This run uses the ASAP7 PDK with modified .lib files. The gates' delay, capacitance and power values were changed, so the results differ from those of the original ASAP7. The other PDK files (.lef, .gds, wire RC) are unchanged.

--- config.mk ---
export PLATFORM = asap7
export DESIGN_NAME = control
export DESIGN_NICKNAME = d
export VERILOG_FILES = /design/src/rtl/control.sv
export SDC_FILE = /design/constraint.sdc
export NUM_CORES = 1
export LEC_CHECK = 0
export ABC_AREA = 1
export BC_NLDM_LIB_FILES = /design/modified/asap7sc7p5t_AO_RVT_FF_nldm_211120.lib /design/modified/asap7sc7p5t_INVBUF_RVT_FF_nldm_220122.lib /design/modified/asap7sc7p5t_OA_RVT_FF_nldm_211120.lib /design/modified/asap7sc7p5t_SIMPLE_RVT_FF_nldm_211120.lib /design/modified/asap7sc7p5t_SEQ_RVT_FF_nldm_220123.lib
export BUFFER_PORTS_ARGS = -buffer_cell BUFx2_ASAP7_75t_R
export CELL_PAD_IN_SITES_DETAIL_PLACEMENT = 1
export CELL_PAD_IN_SITES_GLOBAL_PLACEMENT = 2
export CORE_MARGIN = 1
export CORE_UTILIZATION = 32
export CORNER = BC
export DETAILED_ROUTE_END_ITERATION = 7
export PLACE_DENSITY = 0.86
export SYNTH_ARGS = -nofsm -noshare
export SYNTH_HDL_FRONTEND = slang
export SYNTH_SLANG_ARGS = --single-unit
--- constraint.sdc ---
# times in ps, capacitances in fF
create_clock -name clk -period 80 [get_ports clk]
set_input_delay 16 -clock clk [delete_from_list [all_inputs] [get_ports clk]]
set_output_delay 16 -clock clk [all_outputs]
set_load 5 [all_outputs]
--- src/rtl/control.sv ---
// Sequencer for the expression-solver datapath: evaluates A*X^2 + B*X + C in Horner form
// and drives the handshake and sticky status flags. All control outputs are registered.
module control #(
    parameter logic H_ADD        = 1'b0,
    parameter logic H_MUL        = 1'b1,
    parameter int   ABORT_ON_OVF = 0
) (
    input  logic       clk,
    input  logic       rst,
    input  logic       start,
    input  logic       zero,
    input  logic       overflow,
    output logic       LX,
    output logic       LS,
    output logic       LH,
    output logic       H,
    output logic [1:0] M0,
    output logic [1:0] M1,
    output logic [1:0] M2,
    output logic       busy,
    output logic       done,
    output logic       ovf_flag,
    output logic       zero_flag
);

    typedef enum logic [2:0] {
        IDLE,
        LOAD,
        MUL1,
        ADD1,
        MUL2,
        ADD2,
        DONE
    } state_t;

    state_t     state_q, state_d;
    logic       ovf_flag_q, ovf_flag_d;
    logic       zero_flag_q, zero_flag_d;
    logic       lx_q, lx_d;
    logic       ls_q, ls_d;
    logic       lh_q, lh_d;
    logic       h_q, h_d;
    logic [1:0] m0_q, m0_d;
    logic [1:0] m1_q, m1_d;
    logic [1:0] m2_q, m2_d;
    logic       busy_q, busy_d;
    logic       done_q, done_d;

    // Next state and flag updates.
    always_comb begin
        state_d     = state_q;
        ovf_flag_d  = ovf_flag_q;
        zero_flag_d = zero_flag_q;
        case (state_q)
            IDLE: begin
                if (start) begin
                    state_d     = LOAD;
                    ovf_flag_d  = 1'b0;
                    zero_flag_d = 1'b0;
                end
            end
            LOAD: state_d = MUL1;
            MUL1, ADD1, MUL2, ADD2: begin
                case (state_q)
                    MUL1:    state_d = ADD1;
                    ADD1:    state_d = MUL2;
                    MUL2:    state_d = ADD2;
                    default: state_d = DONE;
                endcase
                if (overflow) begin
                    ovf_flag_d = 1'b1;
                    if (ABORT_ON_OVF != 0) begin
                        state_d = DONE;
                    end
                end
            end
            DONE: begin
                zero_flag_d = zero;
                state_d     = IDLE;
            end
            default: state_d = IDLE;
        endcase
    end

    // Outputs are decoded from the upcoming state so the registers present them
    // during the cycle that state is occupied.
    always_comb begin
        lx_d   = 1'b0;
        ls_d   = 1'b0;
        lh_d   = 1'b0;
        h_d    = 1'b0;
        m0_d   = 2'b00;
        m1_d   = 2'b00;
        m2_d   = 2'b00;
        busy_d = (state_d != IDLE);
        done_d = (state_d == DONE);
        case (state_d)
            LOAD: lx_d = 1'b1;
            MUL1: begin
                h_d  = H_MUL;
                m0_d = 2'b01;
                m1_d = 2'b01;
                m2_d = 2'b01;
                ls_d = 1'b1;
            end
            ADD1: begin
                h_d  = H_ADD;
                m0_d = 2'b10;
                m1_d = 2'b00;
                m2_d = 2'b10;
                ls_d = 1'b1;
            end
            MUL2: begin
                h_d  = H_MUL;
                m1_d = 2'b01;
                m2_d = 2'b10;
                ls_d = 1'b1;
            end
            ADD2: begin
                h_d  = H_ADD;
                m0_d = 2'b11;
                m1_d = 2'b00;
                m2_d = 2'b10;
                lh_d = 1'b1;
            end
            default: ;
        endcase
    end

    always_ff @(posedge clk or negedge rst) begin
        if (!rst) begin
            state_q     <= IDLE;
            ovf_flag_q  <= 1'b0;
            zero_flag_q <= 1'b0;
            lx_q        <= 1'b0;
            ls_q        <= 1'b0;
            lh_q        <= 1'b0;
            h_q         <= 1'b0;
            m0_q        <= 2'b00;
            m1_q        <= 2'b00;
            m2_q        <= 2'b00;
            busy_q      <= 1'b0;
            done_q      <= 1'b0;
        end else begin
            state_q     <= state_d;
            ovf_flag_q  <= ovf_flag_d;
            zero_flag_q <= zero_flag_d;
            lx_q        <= lx_d;
            ls_q        <= ls_d;
            lh_q        <= lh_d;
            h_q         <= h_d;
            m0_q        <= m0_d;
            m1_q        <= m1_d;
            m2_q        <= m2_d;
            busy_q      <= busy_d;
            done_q      <= done_d;
        end
    end

    assign LX        = lx_q;
    assign LS        = ls_q;
    assign LH        = lh_q;
    assign H         = h_q;
    assign M0        = m0_q;
    assign M1        = m1_q;
    assign M2        = m2_q;
    assign busy      = busy_q;
    assign done      = done_q;
    assign ovf_flag  = ovf_flag_q;
    assign zero_flag = zero_flag_q;

endmodule
--- asap7_excerpts/config.mk ---
# Excerpt of asap7/config.mk
# A value set with ?= is a default, which the design's own settings replace.
export DONT_USE_CELLS          = *x1p*_ASAP7* *xp*_ASAP7*
export DONT_USE_CELLS          += SDF* ICG*
export MIN_ROUTING_LAYER       ?= M2
export MIN_CLK_ROUTING_LAYER   ?= M4
export MAX_ROUTING_LAYER       ?= M7
--- asap7_excerpts/tech.lef ---
# Excerpt of asap7/lef/asap7_tech_1x_201209.lef
LAYER M2
  TYPE ROUTING ;
  DIRECTION HORIZONTAL ;
  WIDTH 0.018 ;
  PITCH 0.045 0.036 ;
END M2
LAYER M3
  TYPE ROUTING ;
  DIRECTION VERTICAL ;
  PITCH 0.036 ;
  WIDTH 0.018 ;
END M3
LAYER M4
  TYPE ROUTING ;
  DIRECTION HORIZONTAL ;
  PITCH 0.048 ;
  WIDTH 0.024 ;
END M4
LAYER M5
  TYPE ROUTING ;
  DIRECTION VERTICAL ;
  PITCH 0.048 ;
  WIDTH 0.024 ;
END M5
LAYER M6
  TYPE ROUTING ;
  DIRECTION HORIZONTAL ;
  PITCH 0.064 ;
  WIDTH 0.032 ;
END M6
LAYER M7
  TYPE ROUTING ;
  DIRECTION VERTICAL ;
  PITCH 0.064 ;
  WIDTH 0.032 ;
  TYPE ROUTING ;
  DIRECTION VERTICAL ;
END M7
# Excerpt of asap7/lef/asap7sc7p5t_28_R_1x_220121a.lef
SITE asap7sc7p5t
  CLASS CORE ;
  SIZE 0.054 BY 0.270 ;
END asap7sc7p5t
--- asap7_excerpts/setRC.tcl ---
# Excerpt of asap7/setRC.tcl
# Resistance in kohm and capacitance in fF, per um of wire. Final timing uses extracted values instead.
set_layer_rc -layer M2 -resistance 4.62311E-02 -capacitance 1.84542E-01
set_layer_rc -layer M3 -resistance 3.63251E-02 -capacitance 1.53955E-01
set_layer_rc -layer M4 -resistance 2.03083E-02 -capacitance 1.89434E-01
set_layer_rc -layer M5 -resistance 1.93005E-02 -capacitance 1.71593E-01
set_layer_rc -layer M6 -resistance 1.18619E-02 -capacitance 1.76146E-01
set_layer_rc -layer M7 -resistance 1.25311E-02 -capacitance 1.47030E-01
set_wire_rc -signal -resistance 3.23151E-02 -capacitance 1.73323E-01
set_wire_rc -clock -resistance 5.13971E-02 -capacitance 1.44549E-01
--- asap7_excerpts/modified/cells.lib ---
/* modified .lib: these are not the original PDK's values */
/* An excerpt, not the whole library; the values are the modified ones that the flow read. It holds,
   for a selection of cell families, the type with the most instances after synthesis of run 1. Some
   cells of the worst setup path after layout of run 1 are included. Some of that path's arcs have
   their delay table, with only the index points near the path's slews and loads. The other tables
   are samples, cut to their first index points. All files have the units and conditions of the
   first. Everything else is left out. */
/* /design/modified/asap7sc7p5t_AO_RVT_FF_nldm_211120.lib (modified) */
library (asap7sc7p5t_AO_RVT_FF_nldm_211120) {
  delay_model : table_lookup;
  capacitive_load_unit (1,ff);
  leakage_power_unit : "1pW";
  time_unit : "1ps";
  voltage_unit : "1V";
  input_threshold_pct_fall : 50;
  input_threshold_pct_rise : 50;
  nom_voltage : 0.77;
  output_threshold_pct_fall : 50;
  output_threshold_pct_rise : 50;
  slew_lower_threshold_pct_fall : 10;
  slew_lower_threshold_pct_rise : 10;
  slew_upper_threshold_pct_fall : 90;
  slew_upper_threshold_pct_rise : 90;
  lu_table_template (delay_template_7x7_x1) {
    variable_1 : input_net_transition;
    variable_2 : total_output_net_capacitance;
  }
  cell (AO21x1_ASAP7_75t_R) {
    area : 0.08748;
    leakage_power () {
      value : 44.2882;
    }
    pin (Y) {
      direction : output;
      function : "(A1 * A2) + (B)";
      timing () {
        related_pin : "A1";
        timing_sense : positive_unate;
        timing_type : combinational;
        cell_rise (delay_template_7x7_x1) {
          index_1 ("5, 10");
          index_2 ("0.72, 1.44");
          values ( \
            "7.26024, 8.5996", \
            "7.7772, 9.11875" \
          );
        }
      }
    }
    pin (A1) {
      direction : input;
      capacitance : 0.638608;
      rise_capacitance : 0.638608;
      fall_capacitance : 0.629945;
    }
    pin (A2) {
      direction : input;
      capacitance : 0.653198;
      rise_capacitance : 0.653198;
      fall_capacitance : 0.653021;
    }
    pin (B) {
      direction : input;
      capacitance : 0.653497;
      rise_capacitance : 0.645623;
      fall_capacitance : 0.653497;
    }
  }
}
/* /design/modified/asap7sc7p5t_INVBUF_RVT_FF_nldm_220122.lib (modified) */
library (asap7sc7p5t_INVBUF_RVT_FF_nldm_211120) {
  lu_table_template (delay_template_7x7_x1) {
    variable_1 : input_net_transition;
    variable_2 : total_output_net_capacitance;
  }
  power_lut_template (power_template_7x7_x1) {
    variable_1 : input_transition_time;
    variable_2 : total_output_net_capacitance;
  }
  cell (BUFx2_ASAP7_75t_R) {
    area : 0.0729;
    leakage_power () {
      value : 55.6663;
    }
    pin (Y) {
      direction : output;
      function : "A";
    }
    pin (A) {
      direction : input;
      capacitance : 0.611665;
      rise_capacitance : 0.611665;
      fall_capacitance : 0.611308;
    }
  }
  cell (BUFx3_ASAP7_75t_R) {
    area : 0.08748;
    pin (Y) {
      direction : output;
      function : "A";
      timing () {
        related_pin : "A";
        timing_sense : positive_unate;
        timing_type : combinational;
        cell_rise (delay_template_7x7_x1) {
          index_1 ("5, 10, 20");
          index_2 ("1.44, 2.88, 5.76");
          values ( \
            "8.58333, 9.82032, 11.9647", \
            "9.71457, 10.9354, 13.0717", \
            "11.7109, 12.9463, 15.0919" \
          );
        }
      }
    }
    pin (A) {
      direction : input;
      capacitance : 0.735124;
      rise_capacitance : 0.734968;
      fall_capacitance : 0.735124;
    }
  }
  cell (INVx1_ASAP7_75t_R) {
    area : 0.04374;
    leakage_power () {
      value : 21.5267;
    }
    pin (Y) {
      direction : output;
      function : "!A";
      timing () {
        related_pin : "A";
        timing_sense : negative_unate;
        timing_type : combinational;
        cell_rise (delay_template_7x7_x1) {
          index_1 ("10, 20, 40");
          index_2 ("0.72, 1.44");
          values ( \
            "6.81146, 9.03558", \
            "8.94693, 11.9012", \
            "11.9301, 15.8478" \
          );
        }
      }
      internal_power () {
        related_pin : "A";
        rise_power (power_template_7x7_x1) {
          index_1 ("5, 10");
          index_2 ("0.72, 1.44");
          values ( \
            "0.231049, 0.237959", \
            "0.22246, 0.226619" \
          );
        }
      }
    }
    pin (A) {
      direction : input;
      capacitance : 0.594833;
      rise_capacitance : 0.5948;
      fall_capacitance : 0.594833;
    }
  }
}
/* /design/modified/asap7sc7p5t_OA_RVT_FF_nldm_211120.lib (modified) */
library (asap7sc7p5t_OA_RVT_FF_nldm_211120) {
  lu_table_template (delay_template_7x7_x1) {
    variable_1 : input_net_transition;
    variable_2 : total_output_net_capacitance;
  }
  cell (OAI22x1_ASAP7_75t_R) {
    area : 0.1458;
    leakage_power () {
      value : 46.8304;
    }
    pin (Y) {
      direction : output;
      function : "(!A1 * !A2) + (!B1 * !B2)";
      timing () {
        related_pin : "A1";
        timing_sense : negative_unate;
        timing_type : combinational;
        cell_rise (delay_template_7x7_x1) {
          index_1 ("5, 10, 20");
          index_2 ("0.72, 1.44, 2.88");
          values ( \
            "4.15223, 5.26172, 7.40118", \
            "4.76542, 5.87166, 8.03734", \
            "5.66294, 6.9706, 9.30966" \
          );
        }
      }
    }
    pin (A1) {
      direction : input;
      capacitance : 1.00602;
      rise_capacitance : 0.992284;
      fall_capacitance : 1.00602;
    }
    pin (A2) {
      direction : input;
      capacitance : 1.12156;
      rise_capacitance : 1.12156;
      fall_capacitance : 1.12075;
    }
    pin (B1) {
      direction : input;
      capacitance : 0.927688;
      rise_capacitance : 0.926528;
      fall_capacitance : 0.927688;
    }
    pin (B2) {
      direction : input;
      capacitance : 1.04938;
      rise_capacitance : 1.04938;
      fall_capacitance : 1.03556;
    }
  }
}
/* /design/modified/asap7sc7p5t_SIMPLE_RVT_FF_nldm_211120.lib (modified) */
library (asap7sc7p5t_SIMPLE_RVT_FF_nldm_250407) {
  lu_table_template (delay_template_7x7) {
    variable_1 : input_net_transition;
    variable_2 : total_output_net_capacitance;
  }
  power_lut_template (power_template_7x7) {
    variable_1 : input_transition_time;
    variable_2 : total_output_net_capacitance;
  }
  cell (AND2x4_ASAP7_75t_R) {
    area : 0.1458;
    cell_leakage_power : 129.776;
    leakage_power () {
      value : 129.776;
    }
    pin (Y) {
      direction : output;
      function : "(A * B)";
      timing () {
        related_pin : "A";
        timing_sense : positive_unate;
        timing_type : combinational;
        cell_rise (delay_template_7x7) {
          index_1 ("5, 10");
          index_2 ("2.88, 5.76, 11.52");
          values ( \
            "13.7343, 16.1579, 20.3411", \
            "14.6798, 17.1038, 21.289" \
          );
        }
      }
    }
    pin (A) {
      direction : input;
      capacitance : 1.29753;
      rise_capacitance : 1.29753;
      fall_capacitance : 1.27153;
    }
    pin (B) {
      direction : input;
      capacitance : 1.25039;
      rise_capacitance : 1.24818;
      fall_capacitance : 1.25039;
    }
  }
  cell (NAND2x2_ASAP7_75t_R) {
    area : 0.1458;
    cell_leakage_power : 73.0235;
    leakage_power () {
      value : 73.0235;
    }
    pin (Y) {
      direction : output;
      function : "(!A) + (!B)";
      timing () {
        related_pin : "A";
        timing_sense : negative_unate;
        timing_type : combinational;
        cell_rise (delay_template_7x7) {
          index_1 ("5, 10");
          index_2 ("1.44, 2.88");
          values ( \
            "4.69836, 5.92912", \
            "5.70266, 6.94089" \
          );
        }
      }
    }
    pin (A) {
      direction : input;
      capacitance : 2.60287;
      rise_capacitance : 2.60287;
      fall_capacitance : 2.52488;
    }
    pin (B) {
      direction : input;
      capacitance : 2.75498;
      rise_capacitance : 2.75026;
      fall_capacitance : 2.75498;
    }
  }
  cell (NOR2x2_ASAP7_75t_R) {
    area : 0.1458;
    cell_leakage_power : 54.1315;
    leakage_power () {
      value : 54.1315;
    }
    pin (Y) {
      direction : output;
      function : "(!A * !B)";
      timing () {
        related_pin : "A";
        timing_sense : negative_unate;
        timing_type : combinational;
        cell_rise (delay_template_7x7) {
          index_1 ("5, 10");
          index_2 ("1.44, 2.88, 5.76");
          values ( \
            "3.82463, 4.90442, 7.01282", \
            "4.49764, 5.61501, 7.73623" \
          );
        }
      }
      internal_power () {
        related_pin : "B";
        rise_power (power_template_7x7) {
          index_1 ("5, 10, 20");
          index_2 ("1.44, 2.88, 5.76");
          values ( \
            "1.41175, 1.44307, 1.46701", \
            "1.37668, 1.40666, 1.43674", \
            "1.37196, 1.38176, 1.40718" \
          );
        }
      }
    }
    pin (A) {
      direction : input;
      capacitance : 2.12939;
      rise_capacitance : 2.05917;
      fall_capacitance : 2.12939;
    }
    pin (B) {
      direction : input;
      capacitance : 2.24885;
      rise_capacitance : 2.24885;
      fall_capacitance : 2.24458;
    }
  }
  cell (TIEHIx1_ASAP7_75t_R) {
    area : 0.04374;
    cell_leakage_power : 0.441071;
    leakage_power () {
      value : 0.441071;
    }
    pin (H) {
      direction : output;
      function : "1";
    }
  }
}
/* /design/modified/asap7sc7p5t_SEQ_RVT_FF_nldm_220123.lib (modified) */
library (asap7sc7p5t_SEQ_RVT_FF_nldm_220123) {
  lu_table_template (delay_template_7x7) {
    variable_1 : input_net_transition;
    variable_2 : total_output_net_capacitance;
  }
  power_lut_template (passive_power_template_7x1) {
    variable_1 : input_transition_time;
  }
  cell (DFFASRHQNx1_ASAP7_75t_R) {
    area : 0.37908;
    leakage_power () {
      value : 125.843;
    }
    pin (QN) {
      direction : output;
      function : "IQN";
      timing () {
        related_pin : "CLK";
        timing_sense : non_unate;
        timing_type : rising_edge;
        cell_fall (delay_template_7x7) {
          index_1 ("5, 10, 20");
          index_2 ("0.72, 1.44, 2.88");
          values ( \
            "23.3743, 25.882, 29.9242", \
            "24.3549, 26.8659, 30.9085", \
            "26.1484, 28.6553, 32.7034" \
          );
        }
      }
    }
    pin (CLK) {
      direction : input;
      capacitance : 0.56353;
      rise_capacitance : 0.56353;
      fall_capacitance : 0.563313;
      internal_power () {
        when : "(!D * !RESETN * !SETN * !QN)";
        rise_power (passive_power_template_7x1) {
          index_1 ("5, 10, 20");
          values ( \
            "0.331155, 0.326363, 0.321722" \
          );
        }
      }
    }
    pin (D) {
      direction : input;
      capacitance : 0.69824;
      rise_capacitance : 0.69824;
      fall_capacitance : 0.694972;
    }
    pin (RESETN) {
      direction : input;
      capacitance : 0.899258;
      rise_capacitance : 0.899258;
      fall_capacitance : 0.896339;
    }
    pin (SETN) {
      direction : input;
      capacitance : 1.3042;
      rise_capacitance : 1.30156;
      fall_capacitance : 1.3042;
    }
    ff (IQN,IQNN) {
      clear : "!SETN";
      clocked_on : "CLK";
      next_state : "!D";
      preset : "!RESETN";
    }
  }
}
The following results are with the modified .lib, not the original.
# Word level (Yosys, flattened, before mapping)
# Index checks and enable logic that the tools add are counted.
# totals
inputBits,5
output_inout_bits,14
wordCells,50
reg_bits,17
# classes
n_reduce_logical,10
eq_ne,14
mux,14
# op_table
operator,count
$eq A3 B3 Y1 const B,6
$pmux W3 S3,2
$eq A3 B2 Y1 const B,4
$mux W1,7
$eq A3 B1 Y1 const B,2
$pmux W2 S3,1
$reduce_or A3 Y1,2
$ne A2 B2 Y1 const B,2
$pmux W1 S2,2
$pmux W2 S2,1
$reduce_bool A2 Y1,2
$reduce_or A4 Y1,1
$logic_not A3 Y1,1
$mux W3,1
$reduce_and A3 Y1,1
$reduce_bool A3 Y1,1
$reduce_and A2 Y1,1
$reduce_or A2 Y1,1

# Longest topological paths before layout
# Gate-level depths: netlist of run 1.
# logic_depth
depth_word,6
mapped_depth,5
ltp_nobuf,4

# Worst setup path before layout of run 1
# Ideal clock, no wire load.
# synth_path
kind,register -> register
from,register state_q[1]
to,register state_q[2]
t_arrival_ps,73.2
setup_ps,9.4
slack_ps,-2.6
path_stages_with_launch,5
cell_sequence,DFFASRHQNx1 > INVx3 > NOR2x2 > NOR2x2 > AOI21x1
# synth_between
elab_chain_cells,3
elab_cells_between_ends,9
# synth_rtl
element,line_no,rtl
from (decl),36,"state_t state_q, state_d;"
from (signal assigned),145,state_q <= state_d;
$eq A3 B3 Y1 (tied with other cells),"54, 64",
$pmux W3 S3 or $reduce_or A4 Y1 (tied branches),"64, 54",
$pmux W3 S3 *,54,case (state_q)
named net state_d[2],36,
# Mark *: on every way through the listed nets, which the timed path passes. The rest lies on a longest branch.
# A chain may end at the register's enable or synchronous reset.

# Final worst setup path of run 1
# layout_path
from,register ovf_flag_q (netlist: ovf_flag)
to,output port ovf_flag
# layout_rtl
element,line_no,rtl
from (decl),37,"logic ovf_flag_q, ovf_flag_d;"
from (signal assigned),146,ovf_flag_q <= ovf_flag_d;
to (decl),22,"output logic ovf_flag,"
# No word-level cell between the ends.

# Use of the excerpt's cells after synthesis of run 1
# synth_cells_by_type
cell,count,area_um2
DFFASRHQNx1,15,5.686
INVx1,13,0.569
NOR2x2,7,1.021
NAND2x2,3,0.437
AO21x1,3,0.262
AND2x4,2,0.292
OAI22x1,2,0.292
BUFx2,2,0.146
TIEHIx1,1,0.044
other types (11),14,1.604
all cells,62,10.352

# Slew, load and delay along the final worst setup path of run 1
# Extracted parasitics: loads include the wires, and delays are computed at the effective capacitance, not at the whole load.
# layout_launch
kind,register -> output
launch_clk_at_ps,23.2
# layout_arcs
cell,arc,edges,wire_delay_in_ps,in_slew_ps,output_load_fF,cell_delay_ps
DFFASRHQNx1,CLK -> QN,rise -> fall,0.0,15.1,1.65,28.3
INVx1,A -> Y,fall -> rise,0.2,13.2,0.82,7.8
BUFx3,A -> Y,rise -> rise,0.0,9.0,5.16,12.2
# layout_path_end
t_arrival_ps,72.2
required_time_ps,64.0
slack_ps,-8.2

The following results are with the modified .lib, not the original.
==> metrics.md, run 1 <==
| Metric | Value |
|---|---|
| Row cnt | `20` |
| Initial DRC count | `19` |
| Register share of total power | `24.3%` |
| Largest net degree at the start of global routing | `16` |
| GRT Resource Usage Total | `3.64%` |
| Critical Path Start Type | `flip-flop` |
| RSZ-0062 raised after global routing | `true` |
| Final critical-path required period | `88.2 ps` |
| P_int | `1.21 mW` |
| Clock root buffer master | `BUFx2` |
| Core area | `30.3 um^2` |
| Failing checks | `negative setup slack` |
| Post-Synthesis Cells | `62` |
| Routed via count | `614` |
| WP data arrival | `about 72 ps` |
| Max_cap viols | `0` |
| Area delta synth->final | `43.2%` |
| Starting Density | `34.1%` |
| # setup viols final | `13` |
| Slew Limit Headroom | `87.8%` |
| Worst-Margin Slew | `39.1 ps` |
| CP Max Fanout | `2` |
| Worst Hold Path EP | `state_q[0]$_DFF_PN0_` |
| Fmax achieved | `~11 GHz` |
| Die X | `7.69 um` |
| Htree depth | `1` |
| First-pass GRT wire length | `271 um` |
| Post-Layout Cell Count | `147` |
| Comb pwr share | `67.4%` |
| Area contributors post-synth | `DFFASRHQNx1, NOR2x2, INVx1` |
| CP max stage cell | `DFFASRHQNx1` |
| #FFs+latches synth | `15` |
| Syn avg cell area | `0.167 um^2` |
| Buf/Inv on CP | `2` |
| Clk pwr share | `under 10%` |
| Post-Place Cells | `135` |
| Max VDD drop | `approximately 55000 uV` |
| Pwr per Cell Area | `137000 nW/um^2` |
| Post-DP HPWL | `124 um` |
| DP Worst Slack | `-2.08 ps` |
| Leakage | `~4.4 nW` |
| Clk Latency, worst-skew pair | `23 ps` |
| ANT nets after route | `0` |
| Endpoints failing hold | `0` |
| Cell Area, Placed | `13.5 um^2` |
| Yosys cell types | `20` |
| Maximum root-to-sink buffer count | `2` |
| Die area | `59.1 um^2` |
| Antenna diodes | `0` |
| CP top delay family | `flip-flops` |
| CTS sink count | `15` |
| Number of fill cells | `212` |
| Most flop-heavy register | `state_q` |
| Synth area leader | `DFFASRHQNx1` |
| Clock slew seen by the registers of the worst setup and hold paths | `about 15 ps` |
| Worst r2r dst | `state_q[2]$_DFF_PN0_` |
| Slowest stage delay, CP | `28 ps` |
| Switching share of power | `40.4%` |
| Crit path kind | `reg2out` |
| DRC | `0` |
| Mapped Area | `10.4 um^2` |
| Share of the synthesized area in the top cell type | `a little over half` |
| Status | `complete, but fails checks` |
| Synth warn | `1` |
| RR Startpoint | `state_q[2]$_DFF_PN0_` |
| M4 WL | `14 um` |
| M3 wire len | `around 73 um` |
| I/O pins | `19` |
| WP data required | `64 ps` |
| Remaining global-route overflow | `0` |
| First drt pass iteration count | `2` |
| Routed len/inst | `about 1.1 um` |
| GP Congestion | `0.465` |
| Setup Skew | `about 1.6 ps` |
| Final instance area | `14.8 um^2` |
| Vias in the first global route | `617` |
| CTS tree | `done` |
| Die height | `around 7.7 um` |
| Cts bufs inserted | `3` |
| Reg-to-reg slack, setup | `approximately 2.9 ps` |
| Hold path cells | `3` |
| Final period util | `110%` |
| Nets | `about 110` |
| Final WL | `around 160 um` |
| Final core utilization | `48.9%` |
| Worst setup EP type | `output pin` |
| Share of cells above drive strength 1 | `48.6%` |
| Final setup margin | `-8.18 ps` |
| Sw Pwr | `820 uW` |
| M2 Routed Length | `60 um` |
| Min-delay src | `start` |
| Crit. Startpoint | `ovf_flag$_DFFE_PN0P_` |
| Hold WC Path Type | `in2reg` |
| Max reg flops | `3` |
| Final Hold Slack | `~3.9 ps` |
| Reg2Reg Depth | `5` |
| Vias per cell | `4.18` |
| Max-slew violation count | `0` |
| IO buf count | `17` |
| CP Cell Sequence | `INVx1 -> BUFx3` |
| Post-synthesis sequential area ratio | `54.9%` |
[through the flow]
stage          total power, mW  setup TNS, ps
2_1_floorplan             1.41          -7.32
3_3_place_gp              1.64          -2.29
3_5_place_dp              1.65          -11.0
4_1_cts                   1.95          -60.2
5_1_grt                   2.09          -94.9
6_report                  2.03          -55.0
[worst max path at each step]
stage,end,depth (start not counted),slack (ps)
final,ovf_flag,2,-8
after detailed placement,state_q[0]$_DFF_PN0_,4,-2
after global routing,ovf_flag,2,-11
after CTS,ovf_flag,2,-9
after global placement,state_q[2]$_DFF_PN0_,4,-0.7
after floorplan,state_q[2]$_DFF_PN0_,4,-2
[cell usage after synthesis (all sizes together)]
cell	instances
TIEHI	1
DFFASRHQN	15
NOR2	9
INV	16
OAI22	2
AND2	3
TIELO	1
NOR3	1
AOI21	1
NAND2	4
BUF	4
AO21	3
OAI21	2
[placed cells by master (no fill, tap or decap), types with 3 or more instances in the layout]
cell type	synthesis	layout
BUFx6f	1	6
BUFx2	2	10
DFFASRHQNx1	15	15
BUFx3	0	18
NOR2x2	7	7
INVx1	13	12
NAND2x2	3	3
TIEHIx1	1	15
AO21x1	3	3
[metal layers]
layer	part of all wire, %	up-vias	track usage (%)
M7	0	-	0
M6	0	0	0
M5	3.9	0	1.88
M4	9.0	8	2.33
M3	47	25	6.39
M2	39	333	7.53
M1	-	248	-
[power groups by stage]
stage	logic [mW]	clock network, mW	registers [mW]
6_report	1.37	0.169	0.493
5_1_grt	1.41	0.181	0.498
4_1_cts	1.29	0.170	0.495
3_5_place_dp	1.13	0	0.521
3_3_place_gp	1.12	0	0.519
2_1_floorplan	0.886	0	0.525
[worst reg2reg max path, stage by stage, from the launching register on]
cell	delay [ps]
DFFASRHQNx1	28
BUFx6f	13
INVx8	7
NOR2x2	6
NOR2x2	9
AOI21x1	6
[area by class of cell]
cell class	instances	area, um^2	share of cell area (%)
Multi-Input combinational cell	25	3.16	21.3
Clock inverter	1	0.0437	0.295
Timing Repair Buffer	31	2.96	20.0
Inverter	16	0.889	6.00
Tap cell	40	1.17	7.87
Clock buffer	3	0.219	1.47
Sequential cell	15	5.69	38.3
Tie cell	16	0.700	4.72
[cell families after synthesis]
group | synth area share [%]
buffers and inverters | 13.7
AO/OA/AOI/OAI | 8.73
flip-flops | 54.9
AND/OR/NAND/NOR | 21.8
other | 0.845
[repair_timing]
action,in CTS,in global routing
endpoints found under the hold margin,11,1
hold buffers,2,1
endpoints found under the setup margin,22,18
resized for setup,17,1
setup buffers,1,4
No activity file was read; power rests on OpenSTA's default activity.
==> run 2, diff against run 1 <==
Settings changed: CELL_PAD_IN_SITES_DETAIL_PLACEMENT 1 to 0, CELL_PAD_IN_SITES_GLOBAL_PLACEMENT 2 to 1, CORE_UTILIZATION 32 to 38.
The following results are with the modified .lib, not the original.
==> run 2 against run 1 <==
Net effect: clock-buffer cell count is the same; first-iteration DRC count down 84%; register-to-register slack barely moved; largest power group unchanged; non-clock buffer count down 2; power is 0.31% higher; cell count decreased by 2.7%; maximum frequency down 0.11%; utilization is 6.6 points higher; the run still ends with negative setup slack unresolved; worst hold slack got worse by 1.1 ps; critical path type unchanged.
==> metrics.md, run 2 (synthesized netlist as in run 1, its figures left out) <==
| Metric | Value |
|---|---|
| Status | `complete, but fails checks (unchanged)` |
| Failing checks | `negative setup slack (unchanged)` |
| Remaining global-route overflow | `0 (unchanged)` |
| Clk Latency, worst-skew pair | `24 ps (was 23 ps)` |
| WP data required | `64 ps (about the same)` |
| Setup Skew | `1.75 ps (was 1.63 ps)` |
| Max_cap viols | `0 (unchanged)` |
| Reg2Reg Depth | `5 (unchanged)` |
| M4 WL | `17 um (was 14 um)` |
| Slew Limit Headroom | `87.3% (was 87.8%)` |
| Hold path cells | `3 (unchanged)` |
| Crit. Startpoint | `ovf_flag$_DFFE_PN0P_ (unchanged)` |
| Row cnt | `19 (was 20)` |
| # setup viols final | `13 (unchanged)` |
| Nets | `111 (was 113)` |
| Commonest cells after routing, fill and taps aside | `DFFASRHQNx1, TIEHIx1, BUFx3 (was BUFx3, DFFASRHQNx1, TIEHIx1)` |
| Critical Path Start Type | `flip-flop (unchanged)` |
| Most flop-heavy register | `state_q (unchanged)` |
| CTS sink count | `15 (unchanged)` |
| DRC | `0 (unchanged)` |
| Starting Density | `38.9% (was 34.1%)` |
| M3 wire len | `69 um (was 73 um)` |
| Die height | `7.22 um (was 7.69 um)` |
| Die X | `7.22 um (was 7.69 um)` |
| First-pass GRT wire length | `251 um (was 271 um)` |
| I/O pins | `19 (unchanged)` |
| GRT Resource Usage Total | `3.93% (was 3.64%)` |
| Worst r2r dst | `ovf_flag$_DFFE_PN0P_ (was state_q[2]$_DFF_PN0_)` |
| CP Max Fanout | `2 (unchanged)` |
| Vias per cell | `4.25 (was 4.18)` |
| Top Layer Used | `M5 (unchanged)` |
| Maximum root-to-sink buffer count | `2 (unchanged)` |
| Final WL | `142 um (was 155 um)` |
| Final core utilization | `55.5% (was 48.9%)` |
| Hold WC Path Type | `in2reg (unchanged)` |
| Routed via count | `608 (was 614)` |
| Clock slew seen by the registers of the worst setup and hold paths | `16 ps (was 15 ps)` |
| Setup_tns | `-64.8 ps (was -55.0 ps)` |
| Share of cells above drive strength 1 | `49.5% (was 48.6%)` |
| Largest net degree at the start of global routing | `16 (unchanged)` |
| Number of fill cells | `138 (was 212)` |
| Power, Total | `2.03 mW (about the same)` |
| Crit path kind | `reg2out (unchanged)` |
| Post-DP HPWL | `111 um (was 124 um)` |
| Worst setup EP type | `output pin (unchanged)` |
| Core area | `26.6 um^2 (was 30.3 um^2)` |
| Leakage | `4.42 nW (was 4.38 nW)` |
| Final period util | `110% (about the same)` |
| RR Startpoint | `state_q[1]$_DFF_PN0_ (was state_q[2]$_DFF_PN0_)` |
| Vias in the first global route | `598 (was 617)` |
| Reg-to-reg slack, setup | `1 ps (was 3 ps)` |
| Die area | `52.1 um^2 (was 59.1 um^2)` |
| Fmax achieved | `11.3 GHz (about the same)` |
| Max reg flops | `3 (unchanged)` |
| Area delta synth->final | `42.7% (was 43.2%)` |
| IO buf count | `17 (unchanged)` |
| Cts bufs inserted | `3 (unchanged)` |
| Endpoints failing hold | `0 (unchanged)` |
| Worst-Margin Slew | `40.7 ps (was 39.1 ps)` |
| WP data arrival | `72 ps (about the same)` |
| Capture point of the critical path | `ovf_flag (unchanged)` |
| Max VDD drop | `56800 uV (was 54900 uV)` |
| Min-delay src | `start (unchanged)` |
| Final critical-path required period | `88.3 ps (was 88.2 ps)` |
| Initial DRC count | `3 (was 19)` |
| CTS tree | `done (unchanged)` |
| Routed len/inst | `0.993 um (was 1.05 um)` |
| Final setup margin | `-8.28 ps (was -8.18 ps)` |
| RSZ-0062 raised after global routing | `true (unchanged)` |
| Max-slew violation count | `0 (unchanged)` |
| GP Congestion | `0.478 (was 0.465)` |
| First drt pass iteration count | `2 (unchanged)` |
| Final instance area | `14.8 um^2 (about the same)` |
| ANT nets after route | `0 (unchanged)` |
| Htree depth | `1 (unchanged)` |
| Cell Area, Placed | `13.3 um^2 (was 13.5 um^2)` |
| M2 Routed Length | `44 um (was 60 um)` |
| Clock root buffer master | `BUFx2 (unchanged)` |
| Pwr per Cell Area | `138000 nW/um^2 (was 137000 nW/um^2)` |
| Antenna diodes | `0 (unchanged)` |
==> run 2: where the power goes <==
part	internal (mW)	leakage, nW	switching, mW
registers	0.447	1.11	0.0473
clock network	0.0792	0.116	0.101
logic	0.682	3.20	0.678
==> run 2: area by class of cell <==
| cell class | instances | area (um^2) | area share [%] |
|---|---|---|---|
| sequential | 15 | 5.69 | 38.5 |
| multi-input combinational | 25 | 3.16 | 21.4 |
| timing repair buffer | 29 | 2.90 | 19.6 |
| tap | 38 | 1.11 | 7.50 |
| inverter | 16 | 0.919 | 6.22 |
| tie | 16 | 0.700 | 4.74 |
| clock buffer | 3 | 0.219 | 1.48 |
| clock inverter | 1 | 0.0729 | 0.494 |
==> run 2: routing by layer <==
layer	up-vias	global-route usage, %
M7	-	0
M1	244	-
M5	0	3.10
M6	0	0
M2	321	7.21
M3	31	7.32
M4	12	1.97
==> run 2: metrics by stage <==
stage          worst slack [ps]  cells  hold slack [ps]
3_5_place_dp             0.0916    132             23.0
4_1_cts                   -8.69    142             1.99
6_report                  -8.28    143             2.80
3_3_place_gp              0.929    132             22.9
2_1_floorplan             -1.69     76             5.18
5_1_grt                   -11.8    143             1.43
==> run 2: how the worst min path moves through the flow <==
stage	end	slack [ps]
2_1_floorplan	LH$_DFF_PN0_	5
3_3_place_gp	ovf_flag$_DFFE_PN0P_	23
3_5_place_dp	ovf_flag$_DFFE_PN0P_	23
4_1_cts	state_q[0]$_DFF_PN0_	2
5_1_grt	state_q[0]$_DFF_PN0_	1
6_report	state_q[0]$_DFF_PN0_	3
==> run 2: worst max-delay path, stage by stage (launching register included) <==
cell and delay (ps):
DFFASRHQNx1 28, INVx1 8, BUFx3 12
==> run 2: what timing repair did <==
action | 4_1_cts | 5_1_grt
pin swaps | 0 | 3
setup buffers | 3 | 1
hold buffers | 3 | 0
setup endpoints to repair | 16 | 15
resized for setup | 16 | 5
endpoints found under the hold margin | 17 | 0
==> run 3, diff against run 2 <==
Settings changed: CORE_UTILIZATION 38 to 45, PLACE_DENSITY 0.86 to 0.94.
Clock period 80 ps to 104 ps, I/O delays scaled along.
The following results are with the modified .lib, not the original.
==> run 3 against run 2 <==
Net effect: the run now ends clean; clock skew up 0.24 ps; worst hold slack worse by 0.79 ps; via count down 5.3%; utilization up 4.6 points; register-to-register slack better by 14 ps; critical endpoint is now zero_flag.
==> metrics.md, run 3 (synthesized netlist as in run 1, its figures left out) <==
| Metric | Value |
|---|---|
| Final Hold Slack | `2.01 ps (was 2.80 ps)` |
| Final period util | `92.8%` |
| CP max stage cell | `DFFASRHQNx1 (unchanged)` |
| Slew Limit Headroom | `86.4% (was 87.3%)` |
| Nets | `101 (was 111)` |
| Most flop-heavy register | `state_q (unchanged)` |
| Htree depth | `1 (unchanged)` |
| Die area | `46.2 um^2 (was 52.1 um^2)` |
| Setup Skew | `1.99 ps (was 1.75 ps)` |
| CP Max Fanout | `2 (unchanged)` |
| Die height | `6.80 um (was 7.22 um)` |
| Slowest stage delay, CP | `25 ps (was 28 ps)` |
| Reg-to-reg slack, setup | `16 ps (was 1 ps)` |
| Hold WC Path Type | `in2async (was in2reg)` |
| Initial DRC count | `3 (unchanged)` |
| Final setup margin | `7.50 ps (was -8.28 ps)` |
| Remaining global-route overflow | `0 (unchanged)` |
| # setup viols final | `0 (was 13)` |
| RR Startpoint | `state_q[1]$_DFF_PN0_ (unchanged)` |
| Fmax achieved | `10.4 GHz` |
| Pwr per Cell Area | `101000 nW/um^2 (was 138000 nW/um^2)` |
| Hold-fix buffers, CTS | `0 (was 3)` |
| Worst r2r dst | `busy$_DFF_PN0_ (was ovf_flag$_DFFE_PN0P_)` |
| I/O pins | `19 (unchanged)` |
| M4 WL | `21 um (was 17 um)` |
| Post-CTS sizing | `0 (was 16)` |
| Core area | `21.8 um^2 (was 26.6 um^2)` |
| Final instance area | `13.1 um^2 (was 14.8 um^2)` |
| Antenna diodes | `0 (unchanged)` |
| Crit path kind | `reg2out (unchanged)` |
| Row cnt | `17 (was 19)` |
| Max_cap viols | `0 (unchanged)` |
| Number of fill cells | `108 (was 138)` |
| WP data arrival | `76 ps (was 72 ps)` |
| DP Worst Slack | `19.1 ps (was 0.0916 ps)` |
| Status | `finished, final reports clean (was complete, but fails checks)` |
| M3 wire len | `67 um (was 69 um)` |
| Setup_tns | `0 ps (was -64.8 ps)` |
| Cell Area, Placed | `12.8 um^2 (was 13.3 um^2)` |
| Commonest cells after routing, fill and taps aside | `BUFx2, DFFASRHQNx1, TIEHIx1 (was DFFASRHQNx1, TIEHIx1, BUFx3)` |
| GRT Resource Usage Total | `4.33% (was 3.93%)` |
| Starting Density | `47.5% (was 38.9%)` |
| Max reg flops | `3 (unchanged)` |
| Register Area | `5.69 um^2 (unchanged)` |
| Endpoints failing hold | `0 (unchanged)` |
| Routed len/inst | `1.07 um (was 0.993 um)` |
| Clock slew seen by the registers of the worst setup and hold paths | `16 ps (about the same)` |
| Cts bufs inserted | `3 (unchanged)` |
| Max VDD drop | `27500 uV (was 56800 uV)` |
| DRC | `0 (unchanged)` |
| Post-DP HPWL | `118 um (was 111 um)` |
| Worst setup EP type | `output pin (unchanged)` |
| IO buf count | `17 (unchanged)` |
| CTS sink count | `15 (unchanged)` |
| Final WL | `138 um (was 142 um)` |
| Max-slew violation count | `0 (unchanged)` |
| Most common cell after layout, fill and taps aside | `BUFx2` |
| Die X | `6.80 um (was 7.22 um)` |
| M2 Routed Length | `38 um (was 44 um)` |
| GP Congestion | `0.488 (was 0.478)` |
| Power, Total | `1.32 mW (was 2.03 mW)` |
| Worst-Margin Slew | `43.6 ps (was 40.7 ps)` |
| First-pass GRT wire length | `231 um (was 251 um)` |
| Clock root buffer master | `BUFx2 (unchanged)` |
| RSZ-0062 raised after global routing | `false (was true)` |
| WP data required | `83 ps (was 64 ps)` |
| Critical Path Start Type | `flip-flop (unchanged)` |
| Largest net degree at the start of global routing | `16 (unchanged)` |
| Setup repair bufs after CTS | `0 (was 3)` |
| CP Cell Sequence | `INVx1 -> BUFx2 (was INVx1 -> BUFx3)` |
| Area delta synth->final | `26.6% (was 42.7%)` |
| Routed via count | `576 (was 608)` |
| Footprint of the multi-input gates | `3.16 um^2 (unchanged)` |
| Vias in the first global route | `552 (was 598)` |
| Clk Latency, worst-skew pair | `24 ps (about the same)` |
| Leakage | `3.38 nW (was 4.42 nW)` |
| First drt pass iteration count | `2 (unchanged)` |
| Final critical-path required period | `96.5 ps` |
| Vias per cell | `4.47 (was 4.25)` |
| ANT nets after route | `0 (unchanged)` |
| Share of cells above drive strength 1 | `41.1% (was 49.5%)` |
| Maximum root-to-sink buffer count | `2 (unchanged)` |
| Reg2Reg Depth | `4 (was 5)` |
| CTS tree | `done (unchanged)` |
## run 3: cell types whose count changed in the layout (fill, tap and decap cells not counted)
cell    previous run  this run
INVx4              1         0
INVx3              2         3
BUFx3             14         2
INVx2              3         0
BUFx6f             8         0
INVx1             10        13
BUFx2             10        20
## run 3: report_power, final
| group | internal (mW) | switching [mW] | leakage [nW] | total (mW) |
|---|---|---|---|---|
| clock | 0.0610 | 0.0795 | 0.116 | 0.141 |
| sequential | 0.344 | 0.0679 | 1.11 | 0.412 |
| combinational | 0.316 | 0.453 | 2.15 | 0.769 |
| total | 0.721 | 0.600 | 3.38 | 1.32 |
## run 3: per-stage QoR
stage	cells	util, %
floorplan	76	-
global placement	125	58.8
detailed placement	125	58.8
CTS	129	60.1
global route	129	60.1
finish	129	60.1
## run 3: worst max path at each step
| stage | cells past startpoint | slack [ps] | to | startpoint |
|---|---|---|---|---|
| 3_5_place_dp | 4 | 19 | state_q[2]$_DFF_PN0_ | state_q[1]$_DFF_PN0_ |
| 2_1_floorplan | 4 | 21 | state_q[2]$_DFF_PN0_ | state_q[1]$_DFF_PN0_ |
| 6_report | 2 | 7 | zero_flag | zero_flag$_DFFE_PN0P_ |
| 4_1_cts | 2 | 7 | zero_flag | zero_flag$_DFFE_PN0P_ |
| 3_3_place_gp | 4 | 20 | state_q[2]$_DFF_PN0_ | state_q[1]$_DFF_PN0_ |
| 5_1_grt | 2 | 4 | zero_flag | zero_flag$_DFFE_PN0P_ |
## run 3: area by class of cell
| cell class | count | area share [%] |
|---|---|---|
| flip-flops and latches | 15 | 43.4 |
| multi-input cells | 25 | 24.1 |
| repair buffers | 19 | 10.8 |
| well taps | 34 | 7.56 |
| inverters | 16 | 6.56 |
| tie cells | 16 | 5.34 |
| clock buffers | 3 | 1.67 |
| clock inverters | 1 | 0.556 |
## run 3: critical path, delay by kind of cell (launching register included)
kind                   cells  cell delay [ps]
buffers and inverters      2               26
flip-flops                 1               25
## run 3: layer usage
metal,track usage [%],vias to the layer above,share of wire (%)
M1,-,224,-
M4,2.10,11,15
M5,3.51,0,7.2
M2,7.65,303,28
M7,0,-,0
M6,0,0,0
M3,8.29,38,49
